<file path="src/rtl/rom_readback_if.sv">
`default_nettype none
// ============================================================================
// rom_readback_if : Avalon-MM register port plus byte-wide PRG/CHR ROM port
// Rev 1.0 - initial release
// ============================================================================
interface rom_readback_if;
    logic [1:0]  AVL_ADDR;
    logic        AVL_CS;
    logic        AVL_READ;
    logic        AVL_WRITE;
    logic [31:0] AVL_WRITEDATA;
    logic [31:0] AVL_READDATA;
    logic [15:0] ROM_ADDR;
    logic        PRG_ROM_RD;
    logic        CHR_ROM_RD;
    logic [7:0]  PRG_ROM_Q;
    logic [7:0]  CHR_ROM_Q;

    // Host side: owns the Avalon request and models the ROM data return.
    modport master (
        output AVL_ADDR, AVL_CS, AVL_READ, AVL_WRITE, AVL_WRITEDATA,
        output PRG_ROM_Q, CHR_ROM_Q,
        input  AVL_READDATA, ROM_ADDR, PRG_ROM_RD, CHR_ROM_RD
    );

    modport slave (
        input  AVL_ADDR, AVL_CS, AVL_READ, AVL_WRITE, AVL_WRITEDATA,
        input  PRG_ROM_Q, CHR_ROM_Q,
        output AVL_READDATA, ROM_ADDR, PRG_ROM_RD, CHR_ROM_RD
    );
endinterface
`default_nettype wire

</file>
<file path="src/rtl/rom_readback.sv">
`default_nettype none
// ============================================================================
// rom_readback : scans a PRG or CHR ROM range and accumulates a byte checksum
// Rev 1.0 - initial release
// ============================================================================
module rom_readback #(
    parameter int READ_LATENCY = 1      // legal 1..3
) (
    input  wire logic     CLK,
    input  wire logic     RESET_N,
    rom_readback_if.slave bus
);

    typedef enum logic [1:0] {
        IDLE  = 2'd0,
        ISSUE = 2'd1,
        DRAIN = 2'd2
    } state_t;

    localparam logic [1:0] REG_CTRL     = 2'd0;
    localparam logic [1:0] REG_LENGTH   = 2'd1;
    localparam logic [1:0] REG_STATUS   = 2'd2;
    localparam logic [1:0] REG_CHECKSUM = 2'd3;

    localparam logic [READ_LATENCY-1:0] VP_OLDEST = READ_LATENCY'(1) << (READ_LATENCY - 1);

    state_t                  state;
    logic                    sel;
    logic [15:0]             start_addr;
    logic [16:0]             length;
    logic [16:0]             remaining;
    logic                    done;
    logic                    ovr;
    logic [31:0]             checksum;
    logic [7:0]              last_byte;
    logic [15:0]             next_addr;
    logic [15:0]             rom_addr;
    logic                    prg_rd;
    logic                    chr_rd;
    logic [READ_LATENCY-1:0] valid_pipe;
    logic [31:0]             readdata;

    logic       wr_en;
    logic       rd_en;
    logic       busy;
    logic       ctrl_wr;
    logic       start_req;
    logic       len_wr;
    logic       data_valid;
    logic       pipe_last;
    logic [7:0] rom_q;
    logic       unused_wdata_bits;

    assign wr_en      = bus.AVL_CS & bus.AVL_WRITE;
    assign rd_en      = bus.AVL_CS & bus.AVL_READ;
    assign busy       = (state != IDLE);
    assign ctrl_wr    = wr_en && (bus.AVL_ADDR == REG_CTRL);
    assign start_req  = ctrl_wr && bus.AVL_WRITEDATA[29];
    assign len_wr     = wr_en && (bus.AVL_ADDR == REG_LENGTH);
    assign data_valid = valid_pipe[READ_LATENCY-1];
    // True when the datum at the pipe output is the only read still in flight.
    assign pipe_last  = ((valid_pipe & ~VP_OLDEST) == '0);
    assign rom_q      = sel ? bus.PRG_ROM_Q : bus.CHR_ROM_Q;

    assign unused_wdata_bits = ^{bus.AVL_WRITEDATA[30], bus.AVL_WRITEDATA[28:17]};

    assign bus.AVL_READDATA = readdata;
    assign bus.ROM_ADDR     = rom_addr;
    assign bus.PRG_ROM_RD   = prg_rd;
    assign bus.CHR_ROM_RD   = chr_rd;

    always_ff @(posedge CLK or negedge RESET_N) begin
        if (!RESET_N) begin
            state      <= IDLE;
            sel        <= 1'b0;
            start_addr <= 16'd0;
            length     <= 17'd0;
            remaining  <= 17'd0;
            done       <= 1'b0;
            ovr        <= 1'b0;
            checksum   <= 32'd0;
            last_byte  <= 8'd0;
            next_addr  <= 16'd0;
            rom_addr   <= 16'd0;
            prg_rd     <= 1'b0;
            chr_rd     <= 1'b0;
            valid_pipe <= '0;
        end else begin
            valid_pipe <= (valid_pipe << 1) | READ_LATENCY'(prg_rd | chr_rd);

            if (data_valid) begin
                checksum  <= checksum + {24'd0, rom_q};
                last_byte <= rom_q;
            end

            case (state)
                IDLE: begin
                    if (len_wr) begin
                        length <= bus.AVL_WRITEDATA[16:0];
                    end
                    if (ctrl_wr) begin
                        sel        <= bus.AVL_WRITEDATA[31];
                        start_addr <= bus.AVL_WRITEDATA[15:0];
                    end
                    if (start_req) begin
                        checksum  <= 32'd0;
                        ovr       <= 1'b0;
                        next_addr <= bus.AVL_WRITEDATA[15:0];
                        if (length == 17'd0) begin
                            done <= 1'b1;
                        end else begin
                            done      <= 1'b0;
                            state     <= ISSUE;
                            remaining <= length;
                            rom_addr  <= bus.AVL_WRITEDATA[15:0];
                            prg_rd    <= bus.AVL_WRITEDATA[31];
                            chr_rd    <= ~bus.AVL_WRITEDATA[31];
                        end
                    end
                end

                ISSUE: begin
                    if (start_req || len_wr) begin
                        ovr <= 1'b1;
                    end
                    next_addr <= next_addr + 16'd1;
                    remaining <= remaining - 17'd1;
                    if (remaining == 17'd1) begin
                        prg_rd <= 1'b0;
                        chr_rd <= 1'b0;
                        state  <= DRAIN;
                    end else begin
                        rom_addr <= rom_addr + 16'd1;
                    end
                end

                DRAIN: begin
                    if (start_req || len_wr) begin
                        ovr <= 1'b1;
                    end
                    if (data_valid && pipe_last) begin
                        done  <= 1'b1;
                        state <= IDLE;
                    end
                end

                default: begin
                    prg_rd <= 1'b0;
                    chr_rd <= 1'b0;
                    state  <= IDLE;
                end
            endcase
        end
    end

    always_ff @(posedge CLK or negedge RESET_N) begin
        if (!RESET_N) begin
            readdata <= 32'd0;
        end else if (rd_en) begin
            case (bus.AVL_ADDR)
                REG_CTRL:     readdata <= {sel, 15'd0, start_addr};
                REG_LENGTH:   readdata <= {15'd0, length};
                REG_STATUS:   readdata <= {busy, done, ovr, 5'd0, last_byte, next_addr};
                REG_CHECKSUM: readdata <= checksum;
                default:      readdata <= 32'd0;
            endcase
        end
    end

endmodule
`default_nettype wire

</file>
<file path="src/flat_wrapper.sv">
// flat-port wrapper written by rule: the top's interface ports become plain ports
module rom_readback_flat 
#(
    parameter int READ_LATENCY = 1                   
)
  (CLK, RESET_N, bus_AVL_ADDR, bus_AVL_CS, bus_AVL_READ, bus_AVL_WRITE, bus_AVL_WRITEDATA, bus_PRG_ROM_Q, bus_CHR_ROM_Q, bus_AVL_READDATA, bus_ROM_ADDR, bus_PRG_ROM_RD, bus_CHR_ROM_RD);
  rom_readback_if bus_i ();
  input  wire logic CLK;
  input  wire logic RESET_N;
  input wire logic [$bits(bus_i.AVL_ADDR)-1:0] bus_AVL_ADDR;
  input wire logic [$bits(bus_i.AVL_CS)-1:0] bus_AVL_CS;
  input wire logic [$bits(bus_i.AVL_READ)-1:0] bus_AVL_READ;
  input wire logic [$bits(bus_i.AVL_WRITE)-1:0] bus_AVL_WRITE;
  input wire logic [$bits(bus_i.AVL_WRITEDATA)-1:0] bus_AVL_WRITEDATA;
  input wire logic [$bits(bus_i.PRG_ROM_Q)-1:0] bus_PRG_ROM_Q;
  input wire logic [$bits(bus_i.CHR_ROM_Q)-1:0] bus_CHR_ROM_Q;
  output wire logic [$bits(bus_i.AVL_READDATA)-1:0] bus_AVL_READDATA;
  output wire logic [$bits(bus_i.ROM_ADDR)-1:0] bus_ROM_ADDR;
  output wire logic [$bits(bus_i.PRG_ROM_RD)-1:0] bus_PRG_ROM_RD;
  output wire logic [$bits(bus_i.CHR_ROM_RD)-1:0] bus_CHR_ROM_RD;
  assign bus_i.AVL_ADDR = bus_AVL_ADDR;
  assign bus_i.AVL_CS = bus_AVL_CS;
  assign bus_i.AVL_READ = bus_AVL_READ;
  assign bus_i.AVL_WRITE = bus_AVL_WRITE;
  assign bus_i.AVL_WRITEDATA = bus_AVL_WRITEDATA;
  assign bus_i.PRG_ROM_Q = bus_PRG_ROM_Q;
  assign bus_i.CHR_ROM_Q = bus_CHR_ROM_Q;
  assign bus_AVL_READDATA = bus_i.AVL_READDATA;
  assign bus_ROM_ADDR = bus_i.ROM_ADDR;
  assign bus_PRG_ROM_RD = bus_i.PRG_ROM_RD;
  assign bus_CHR_ROM_RD = bus_i.CHR_ROM_RD;
  rom_readback #(.READ_LATENCY(READ_LATENCY)) u_core (.CLK(CLK), .RESET_N(RESET_N), .bus(bus_i));
endmodule
</file>
<file path="config.mk">
export PLATFORM = ihp-sg13g2
export DESIGN_NAME = rom_readback_flat
export DESIGN_NICKNAME = d
export VERILOG_FILES = /design/src/rtl/rom_readback_if.sv /design/src/rtl/rom_readback.sv /design/src/flat_wrapper.sv
export SDC_FILE = /design/constraint.sdc
export NUM_CORES = 1
export LEC_CHECK = 0
export ABC_AREA = 1
export BUFFER_PORTS_ARGS = -buffer_cell sg13g2_buf_1
export CORE_MARGIN = 22
export CORE_UTILIZATION = 53
export CTS_CLUSTER_DIAMETER = 200
export DETAILED_ROUTE_END_ITERATION = 16
export PLACE_DENSITY_LB_ADDON = 0.05
export SLEW_MARGIN = 5
export SYNTH_ARGS = -nofsm -noshare
export SYNTH_HDL_FRONTEND = slang
export SYNTH_SLANG_ARGS = --single-unit
</file>
<file path="constraint.sdc">
create_clock -name CLK -period 1.95 [get_ports CLK]
set_clock_uncertainty 0.15 [all_clocks]
set_input_delay 0.0975 -clock CLK [delete_from_list [all_inputs] [get_ports CLK]]
set_output_delay 0.0975 -clock CLK [all_outputs]
set_load 0.005 [all_outputs]
</file>
==> results.txt, run 1 <==
Status: complete, but fails checks
Failing checks: max-fanout violations, negative setup slack
Tot Pwr: 14.03 mW
Switch share: 27.17%
Switching Power: 3.811 mW
CTS buffer count: 49
Final setup vio count: 6
Row count: 44
Hold Violations, Final: 0
I/O pin count: 105
Share of cells above drive strength 1: 11.50%
Clock power share: 25.2%
Clk Latency, worst-skew pair: 0.38 ns
Placed Cells incl. Taps: 1199
Initial DRT Pass Iterations: 4
Gr usage total: 9.526%
Logic pwr share: 25.5%
Antenna viol nets, final: 0
Largest net degree at the start of global routing: 17
Clock tree buffer depth: 3
Antenna violations before repair: 0
Number of global-route vias before repair: 7981
Vias per cell: 5.964
Tapcells: 0
Cell chain of the critical path: buf_8 -> inv_8 -> nand2_2 -> nand2_2 -> nor2_2 -> o21ai_1 -> nand2_2 -> nand2_2 -> nand3_1 -> nand2_2 -> nand3_1 -> nand2_2 -> nand4_1 -> buf_4 -> buf_1 -> nor4_1 -> buf_2 -> a21oi_1 -> nor2_1
Worst path bufs/invs: 5
Die ar.: 45900 sq um
Setup crit start kind: register
Syn_nets: 1073
Internal power: 10.21 mW
Layout Cells excl Fill: 1330
Seq/Total Area, Yosys: 51.67%
Top FF cell, synth: dfrbpq_1
CP most frequent cell: nand2_2
Metal4 Wirelength: 600 microns
First-pass GRT wire length: 50720 microns
Slowest CP cell: dfrbpq_1
Slew Limit Fails: 0
Cell variety after synth: 35
Worst Setup Path Type: reg2reg
DRC viols: 0
RSZ-0062 raised after global routing: yes
Largest area contributor in the netlist: dfrbpq_1
Cell area after placement: 16600 sq um
Die Y: 214.3 microns
P&R area growth vs syn: 25.13%
Hold Slack: 0.02172 ns
Ys Warns: 1
Peak VDD IR: 9.714 mV
Top-area cell type share of the netlist area: 51.67%
#FFs+latches synth: 162
Wire length on Metal2: 17330 microns
Pre-CTS worst setup slack: -0.002917 ns
Top-count cell post-synth: dfrbpq_1
CTS root buffer: buf_8
Die Width: 214.3 microns
Via Count: 7932
WP data required: 2.05 ns
Core area: 28260 sq um
Utilization after layout: 68.02%
Sink Count: 162
Top post-synthesis cells by area: dfrbpq_1 52%, nand2_1 5.9%, o21ai_1 5.7%, nor2_1 5.3%, inv_1 4.7%
CTS tree: done
Mapped Cells: 1018
Reg clk slew, reported paths: 0.03 ns
DP HPWL: 25320 microns
Sequential power share: 49.3%
Antenna cells: 0
Max-cap violations: 0
Lkg Pwr: 688.5 nW
WL Metal3: 15250 microns
Setup_tns: -0.07905 ns
Max Fclk: 508.3 MHz
Path type of the worst min-delay path: in2reg
Cell family with most CP delay: simple AND/OR/NAND/NOR gates
H-tree Lvls: 5
Wire per inst: 24.95 microns
Nature of the critical path endpoint: register
Worst slew margin: 87.93%
Worst R2R Setup Slack: -0.02 ns
Grt ovf: 0
Crit-path max cell delay: 0.18 ns
Setup ws final: -0.01740 ns
Mean area per synthesized cell: 15.09 sq um
Initial core utilization: 54.36%
Net count, final: 1385
Commonest cells in the netlist: 162 x dfrbpq_1, 134 x inv_1, 125 x nand2_1, 113 x nor2_1, 97 x o21ai_1
Crit path time final: 1.967 ns
Initial DRC Count: 342
Crit-path max FO: 8
WL final: 33180 microns
Max-fanout violation count: 1
Final period util: 100.9%
Cell Area, Synth: 15360 sq um
Final RePlAce weighted congestion: 0.5182
Cell area power density: 729.6 nW/um^2
CP arrival: 2.07 ns
IO Port Bufs: 91
Final Cell Area: 19220 sq um
Worst Max-Slew Pin Slew: 0.3026 ns
==> cell families after synthesis <==
logic type      after synthesis  share of synthesized area (%)
compound gates              250                          16.30
xor+xnor                     10                         0.9450
buf+inv                     190                          8.587
flops                       162                          51.67
mux                           3                         0.3544
simple gates                403                          22.15
==> worst min-delay path: stages <==
cell and delay, ns:
buf_1 0.05, nand2b_1 0.07, o21ai_1 0.07, nand2_1 0.06, nand2_1 0.07, nand2_1 0.04
a21oi_1 0.05
==> worst paths after layout <==
check                                                   end                start  cells after the start
worst max-delay path                    u_core.checksum[30]           u_core.sel                     19
worst min-delay path                     u_core.checksum[7]     bus_CHR_ROM_Q[6]                      7
worst max register to register          u_core.checksum[30]           u_core.sel                     19
worst min register to register  u_core.bus.AVL_READDATA[24]  u_core.checksum[24]                      2
max in group asynchronous               u_core.next_addr[0]              RESET_N                      4
min in group asynchronous               u_core.remaining[2]              RESET_N                      2
==> what timing repair did <==
action	in CTS	in global routing
gates resized for setup	0	34
setup endpoints to repair	0	39
hold buffers	43	0
hold endpoints to repair	83	0
setup buffers	0	37
==> power by group through the flow <==
stage                     registers [mW]  clock network (mW)  logic, mW
final                               6.92                3.54       3.57
after global routing                7.01                3.71       4.03
after CTS                           6.91                3.56       3.45
after detailed placement            6.94                   0       3.31
after global placement              6.93                   0       3.26
after floorplan                     6.74                   0       2.44
==> flip-flops by register name, summed over array words and instances, names as in the netlist <==
signal                   count
u_core.bus.ROM_ADDR         16
u_core.state                 2
u_core.last_byte             8
u_core.length               17
u_core.bus.PRG_ROM_RD        1
u_core.done                  1
u_core.bus.AVL_READDATA     32
u_core.remaining            17
u_core.data_valid            1
u_core.sel                   1
u_core.checksum             32
u_core.next_addr            16
u_core.start_addr           16
u_core.ovr                   1
u_core.bus.CHR_ROM_RD        1
==> layout by cell type (no fill, tap or decap), drive strengths merged, types with 16 or more instances in the layout <==
cell type,count
a21oi,67
o21ai,97
dlygate4sd3,43
nand2b,20
a221oi,16
buf,317
nand2,147
nand3,42
inv,142
dfrbpq,162
nor3,32
a22oi,57
nor2,129
==> area by class of cell <==
class                           instances  area [sq um]
Multi-Input combinational cell        666          6229
Sequential cell                       162          7942
Clock buffer                           49          1504
Timing Repair Buffer                  311          2745
Clock inverter                          2         10.89
Fill cell                            1409          9038
Inverter                              140         792.9
==> metal layers <==
metal   part of all wire, %  track usage [%]  up-vias
Metal3                   46            16.08      126
Metal1                    -                -     4148
Metal4                  1.8                0        0
Metal2                   52            22.72     3658
Metal5                    0                0        -
(Power assumes the default switching activity.)
==> run 2, diff against run 1 <==
--- a/config.mk
+++ b/config.mk
@@ -8,7 +8,7 @@
 export ABC_AREA = 1
 export BUFFER_PORTS_ARGS = -buffer_cell sg13g2_buf_1
 export CORE_MARGIN = 22
-export CORE_UTILIZATION = 53
+export CORE_UTILIZATION = 54
 export CTS_CLUSTER_DIAMETER = 200
 export DETAILED_ROUTE_END_ITERATION = 16
 export PLACE_DENSITY_LB_ADDON = 0.05
==> constraint.sdc (replaced) <==
create_clock -name CLK -period 2.3 [get_ports CLK]
set_clock_uncertainty 0.15 [all_clocks]
set_input_delay 0.115 -clock CLK [delete_from_list [all_inputs] [get_ports CLK]]
set_output_delay 0.115 -clock CLK [all_outputs]
set_load 0.005 [all_outputs]
==> run 2 against run 1 <==
Effect of this change: the flow finishes with violations (max-fanout violations); final cell count shrank 6.0%; first-iteration DRC count increased by 14%; clock-buffer cell count stayed put; wire length is 2.8% lower; register-to-register slack improved by 0.22 ns; die area decreased by 1.5%; power shrank 17%; non-clock buffer count down 80.
==> results.txt, run 2 (same netlist as run 1, synthesis figures left out) <==
Most frequent cells in the layout: 184 x buf_1, 161 x dfrbpq_1, 136 x inv_1
Final RePlAce weighted congestion: 0.5324 (+2.7%)
Initial core utilization: 54.82% (+0.46 points)
CTS tree: done
Antenna violations before repair: 0 (unchanged)
Slew Limit Fails: 0 (unchanged)
DP HPWL: 24500 microns (-3.3%)
Max Fclk: 477.8 MHz (-6.0%)
Peak VDD IR: 11.67 mV (+20%)
Failing checks: max-fanout violations
Cell area power density: 633.5 nW/um^2 (-13%)
Wire length on Metal2: 16750 microns (-3.3%)
Tapcells: 0 (unchanged)
Status: complete, but fails checks
Sequential power share: 50.5% (+1.2 points)
WL Metal3: 14830 microns (-2.8%)
First-pass GRT wire length: 50590 microns (-0.27%)
Net count, final: 1305 (-5.8%)
Row count: 44 (unchanged)
Clock power share: 25.6% (+0.4 points)
Hold Violations, Final: 0 (unchanged)
CTS root buffer: buf_8
Internal power: 8.541 mW (-16%)
Setup crit start kind: register
DRC viols: 0 (unchanged)
Final period util: 91.00% (-9.9 points)
Largest net degree at the start of global routing: 17 (unchanged)
Gr usage total: 9.654% (+0.13 points)
Logic pwr share: 23.9% (-1.6 points)
P&R area growth vs syn: 19.87%
Filler cell count in the final layout: 1437 (+2.0%)
Final setup vio count: 0 (-6)
Die Y: 212.7 microns (-0.74%)
CP arrival: 2.19 ns (+0.12 ns)
Utilization after layout: 65.71% (-2.3 points)
Max-cap violations: 0 (unchanged)
Crit-path max FO: 7 (-1)
Antenna cells: 0 (unchanged)
Core area: 28020 sq um (-0.85%)
Switching Power: 3.124 mW (-18%)
RSZ-0062 raised after global routing: no
WP data required: 2.39 ns (+0.34 ns)
Vias per cell: 6.034 (+1.2%)
Initial DRT Pass Iterations: 4 (unchanged)
Worst Max-Slew Pin Slew: 0.3073 ns (+0.004747 ns)
Die ar.: 45230 sq um (-1.5%)
Via Count: 7542 (-4.9%)
Lkg Pwr: 714.2 nW (+3.7%)
Wire per inst: 25.81 microns (+3.5%)
IO Port Bufs: 91 (unchanged)
Switch share: 26.78% (-0.39 points)
Sink Count: 162 (unchanged)
Antenna viol nets, final: 0 (unchanged)
Clk Latency, worst-skew pair: 0.37 ns (about the same)
Clock tree buffer depth: 3 (unchanged)
Crit path time final: 2.093 ns (+0.1257 ns)
Share of cells above drive strength 1: 9.040% (-2.5 points)
Worst slew margin: 87.74% (-0.19 points)
Setup_tns: 0 ns (+0.07905 ns)
Grt ovf: 0 (unchanged)
I/O pin count: 105 (unchanged)
Most common cell after layout, fill and taps aside: buf_1
CTS buffer count: 49 (unchanged)
Number of global-route vias before repair: 7799 (-2.3%)
Max-fanout violation count: 1 (unchanged)
Path type of the worst min-delay path: in2reg
Worst Setup Path Type: reg2reg
Metal4 Wirelength: 686 microns (+14%)
Nature of the critical path endpoint: register
Setup ws final: 0.2069 ns (+0.2243 ns)
H-tree Lvls: 5 (unchanged)
Initial DRC Count: 391 (+14%)
Pre-CTS worst setup slack: 0.1312 ns (+0.1341 ns)
Die Width: 212.7 microns (-0.74%)
Reg clk slew, reported paths: 0.03 ns (about the same)
WL final: 32260 microns (-2.8%)
run 2: cell types whose count changed in the layout (fill, tap and decap cells not counted), sizes merged:
cell,change
buf,-78
dlygate4sd3,-2
run 2: final timing paths:
path / start / end / slack (ns) / depth (start not counted)
setup / recovery: u_core.sel / u_core.checksum[30] / 0.21 / 16
hold / removal: bus_CHR_ROM_Q[7] / u_core.checksum[7] / 0.02 / 5
setup reg to reg: u_core.sel / u_core.checksum[30] / 0.21 / 16
hold reg to reg: u_core.start_addr[0] / u_core.start_addr[0] / 0.14 / 2
max in group asynchronous: RESET_N / u_core.bus.ROM_ADDR[10] / 1.36 / 4
min in group asynchronous: RESET_N / u_core.start_addr[0] / 0.05 / 2
run 2: stage by stage:
stage	instance area, sq um	total power, mW	hold WS (ns)	cells
finish	18410	11.67	0.01549	1250
global route	18410	12.30	0.03156	1250
CTS	18380	11.70	0.006138	1247
detailed placement	16200	8.578	0.1332	1155
global placement	16200	8.511	0.1245	1155
floorplan	15360	7.779	0.06201	1018
run 2: what timing repair did:
action | in CTS | in global routing
gates resized for setup | 0 | 3
setup buffers | 0 | 3
setup endpoints to repair | 0 | 9
endpoints found under the hold margin | 79 | 0
hold buffers | 41 | 0
run 2: power groups by stage:
stage	registers (mW)	logic, mW	clock network [mW]
global route	5.98	3.17	3.14
detailed placement	5.92	2.66	0
global placement	5.90	2.61	0
floorplan	5.71	2.07	0
CTS	5.89	2.80	3.01
finish	5.89	2.79	2.98
run 2: routing by layer:
metal	vias to the layer above	GRT usage (%)	part of all wire, %
Metal1	3985	-	-
Metal5	-	0	0
Metal3	107	15.99	46
Metal2	3450	23.44	52
Metal4	0	0	2.1
run 2: final cells by class:
cell class	instances	area [sq um]	area share, %
flip-flops and latches	162	7938	43.11
repair buffers	231	2059	11.18
inverters	140	787.5	4.276
clock buffers	49	1504	8.168
clock inverters	2	10.89	0.05912
multi-input cells	666	6115	33.21
run 2: critical path, stage by stage, from the launching register on:
cell	delay, ns
dfrbpq_2	0.25
nand2_1	0.08
nand2_2	0.06
nand2_2	0.07
o21ai_1	0.18
nand2_2	0.09
nand2_2	0.04
nand3_1	0.11
nand2_2	0.05
nand3_1	0.12
nand2_2	0.07
nand4_1	0.09
buf_2	0.12
buf_1	0.07
nor4_1	0.23
a21oi_1	0.12
nor2_1	0.06
==> run 3, diff against run 2 <==
--- a/config.mk
+++ b/config.mk
@@ -8,7 +8,8 @@
 export ABC_AREA = 1
 export BUFFER_PORTS_ARGS = -buffer_cell sg13g2_buf_1
 export CORE_MARGIN = 22
-export CORE_UTILIZATION = 54
+export CORE_UTILIZATION = 58
+export CTS_BUF_LIST = sg13g2_buf_4 sg13g2_buf_8
 export CTS_CLUSTER_DIAMETER = 200
 export DETAILED_ROUTE_END_ITERATION = 16
 export PLACE_DENSITY_LB_ADDON = 0.05
==> run 3 against run 2 <==
Effect of this change: the flow still finishes with violations (max-fanout violations); combinational power about the same; power decreased by 5.0%; worst hold slack improved by 0.0062 ns; utilization increased by 4.3 points; first-iteration DRC count decreased by 17%; global-route usage increased by 0.49 points; via count increased by 0.84%; die area decreased by 5.5%; setup slack improved by 0.0049 ns; maximum frequency increased by 0.23%; sequential share of layout area increased by 0.89 points; critical path type unchanged.
==> results.txt, run 3 (same netlist as run 1, synthesis figures left out) <==
Peak VDD IR: 9.741 mV (-17%)
Path type of the worst min-delay path: in2reg
Number of global-route vias before repair: 7952 (+2.0%)
Antenna violations before repair: 0 (unchanged)
WP data required: 2.34 ns (-0.05 ns)
RSZ-0062 raised after global routing: no
Setup_tns: 0 ns (unchanged)
CTS buffer count: 49 (unchanged)
Crit-path max FO: 6 (-1)
Cell area power density: 614.3 nW/um^2 (-3.0%)
Initial DRC Count: 324 (-17%)
Multi-input gate area: 6111 sq um (about the same)
Clock tree buffer depth: 3 (unchanged)
Share of cells above drive strength 1: 8.713% (-0.33 points)
Grt ovf: 0 (unchanged)
Net count, final: 1306 (+0.077%)
WL Metal3: 15010 microns (+1.2%)
Die Y: 206.8 microns (-2.8%)
Initial DRT Pass Iterations: 4 (unchanged)
Row count: 42 (-4.5%)
Final setup vio count: 0 (unchanged)
Gr usage total: 10.15% (+0.49 points)
Hold_sp: bus_PRG_ROM_Q[0]
Lkg Pwr: 591.7 nW (-17%)
Most frequent cells in the layout: 190 x buf_1, 162 x dfrbpq_1, 136 x inv_1
Die Width: 206.8 microns (-2.8%)
Hold Slack: 0.02171 ns (+0.006215 ns)
Clk Latency, worst-skew pair: 0.31 ns (-0.06 ns)
Worst Max-Slew Pin Slew: 0.3188 ns (+0.01151 ns)
DRC viols: 0 (unchanged)
Metal4 Wirelength: 845 microns (+23%)
H-tree Lvls: 5 (unchanged)
Max-cap violations: 0 (unchanged)
Filler cell count in the final layout: 1240 (-14%)
CTS tree: done
Vias per cell: 6.079 (+0.75%)
Nature of the critical path endpoint: register
Crit path time final: 2.088 ns (-0.004870 ns)
Max Fclk: 478.9 MHz (+0.23%)
Hold path depth: 6 (+1)
Tapcells: 0 (unchanged)
Failing checks: max-fanout violations
CP arrival: 2.12 ns (-0.07 ns)
Worst Setup SP: u_core.sel
Slew Limit Fails: 0 (unchanged)
Largest net degree at the start of global routing: 17 (unchanged)
Final RePlAce weighted congestion: 0.5486 (+3.0%)
Most common cell after layout, fill and taps aside: buf_1
Flip-flop and latch area: 7936 sq um (about the same)
R2R Path Start: u_core.sel
Core area: 25760 sq um (-8.1%)
P&R area growth vs syn: 17.41%
I/O pin count: 105 (unchanged)
Setup crit start kind: register
Antenna viol nets, final: 0 (unchanged)
First-pass GRT wire length: 50220 microns (-0.73%)
Wire length on Metal2: 15950 microns (-4.8%)
Antenna cells: 0 (unchanged)
Die ar.: 42750 sq um (-5.5%)
Status: complete, but fails checks
Wire per inst: 25.44 microns (-1.4%)
IO Port Bufs: 91 (unchanged)
Hold Violations, Final: 0 (unchanged)
DP HPWL: 24570 microns (+0.32%)
Sink Count: 162 (unchanged)
Max-fanout violation count: 1 (unchanged)
WL final: 31830 microns (-1.4%)
Worst Setup Path Type: reg2reg
Via Count: 7605 (+0.84%)
Reg clk slew, reported paths: 0.03 ns (about the same)
Initial core utilization: 59.64% (+4.8 points)
Setup repair bufs after CTS: 0 (unchanged)
Worst slew margin: 87.28% (-0.46 points)
Reg2reg path depth: 15 (-1)
Final period util: 90.79% (-0.21 points)
CTS root buffer: buf_8
[run 3: cell count changes in the layout (fill, tap and decap cells not counted)]
cell	delta
dfrbpq_1	+1
nor2_1	+1
buf_8	+16
buf_16	-16
nor2_2	-1
dfrbpq_2	-1
dlygate4sd3_1	-3
buf_1	+6
buf_2	-2
[run 3: where the power goes]
part	internal, mW	switching (mW)
combinational	1.13	1.66
clock	1.56	0.848
sequential	5.33	0.555
[run 3: routing by layer]
layer   part of all wire (%)  global-route usage [%]  vias up
Metal4                   2.7                  0.2297        4
Metal1                     -                       -     3992
Metal2                    50                   23.55     3470
Metal3                    47                   17.46      139
Metal5                 0.085                       0        -
[run 3: worst max-delay path: stages, from the launching register on]
cell and delay (ns):
dfrbpq_1 0.28, nand2_1 0.10, nand2_2 0.06, nand2_2 0.06, o21ai_1 0.15, nand2_2 0.08, nand2_2 0.04, nand3_1 0.10
nand2_2 0.06, nand3_1 0.12, nand2_2 0.07, nand4_1 0.22, nor3_2 0.17, nand3_1 0.13, nand2b_1 0.06, nor2b_2 0.09
[run 3: final timing paths]
kind	to	slack [ns]
max reg2reg	u_core.checksum[31]	0.21
max	u_core.checksum[31]	0.21
min reg2reg	u_core.start_addr[0]	0.14
min	u_core.checksum[0]	0.02
max in group asynchronous	u_core.next_addr[2]	0.99
min in group asynchronous	u_core.last_byte[3]	0.30
[run 3: area by class of cell]
cell class | instances | area share (%)
Sequential cell | 162 | 44.00
Multi-Input combinational cell | 666 | 33.88
Clock buffer | 49 | 6.408
Clock inverter | 2 | 0.06036
Timing Repair Buffer | 232 | 11.29
Inverter | 140 | 4.366
[run 3: stage by stage]
stage | instances | setup slack [ns] | cell area, sq um | util (%) | power, mW
5_1_grt | 1251 | 0.003044 | 18040 | 70.03 | 11.68
6_report | 1251 | 0.2118 | 18040 | 70.03 | 11.08
2_1_floorplan | 1018 | 0.4657 | 15360 | - | 7.779
3_3_place_gp | 1162 | 0.2719 | 16250 | 63.07 | 8.510
4_1_cts | 1251 | 0.2193 | 18030 | 70.01 | 11.08
3_5_place_dp | 1162 | 0.2187 | 16250 | 63.07 | 8.567
[run 3: timing repair]
| action | in CTS | in global routing |
|---|---|---|
| hold endpoints to repair | 61 | 0 |
| gates resized for setup | 0 | 1 |
| setup endpoints to repair | 0 | 1 |
| hold buffers | 38 | 0 |
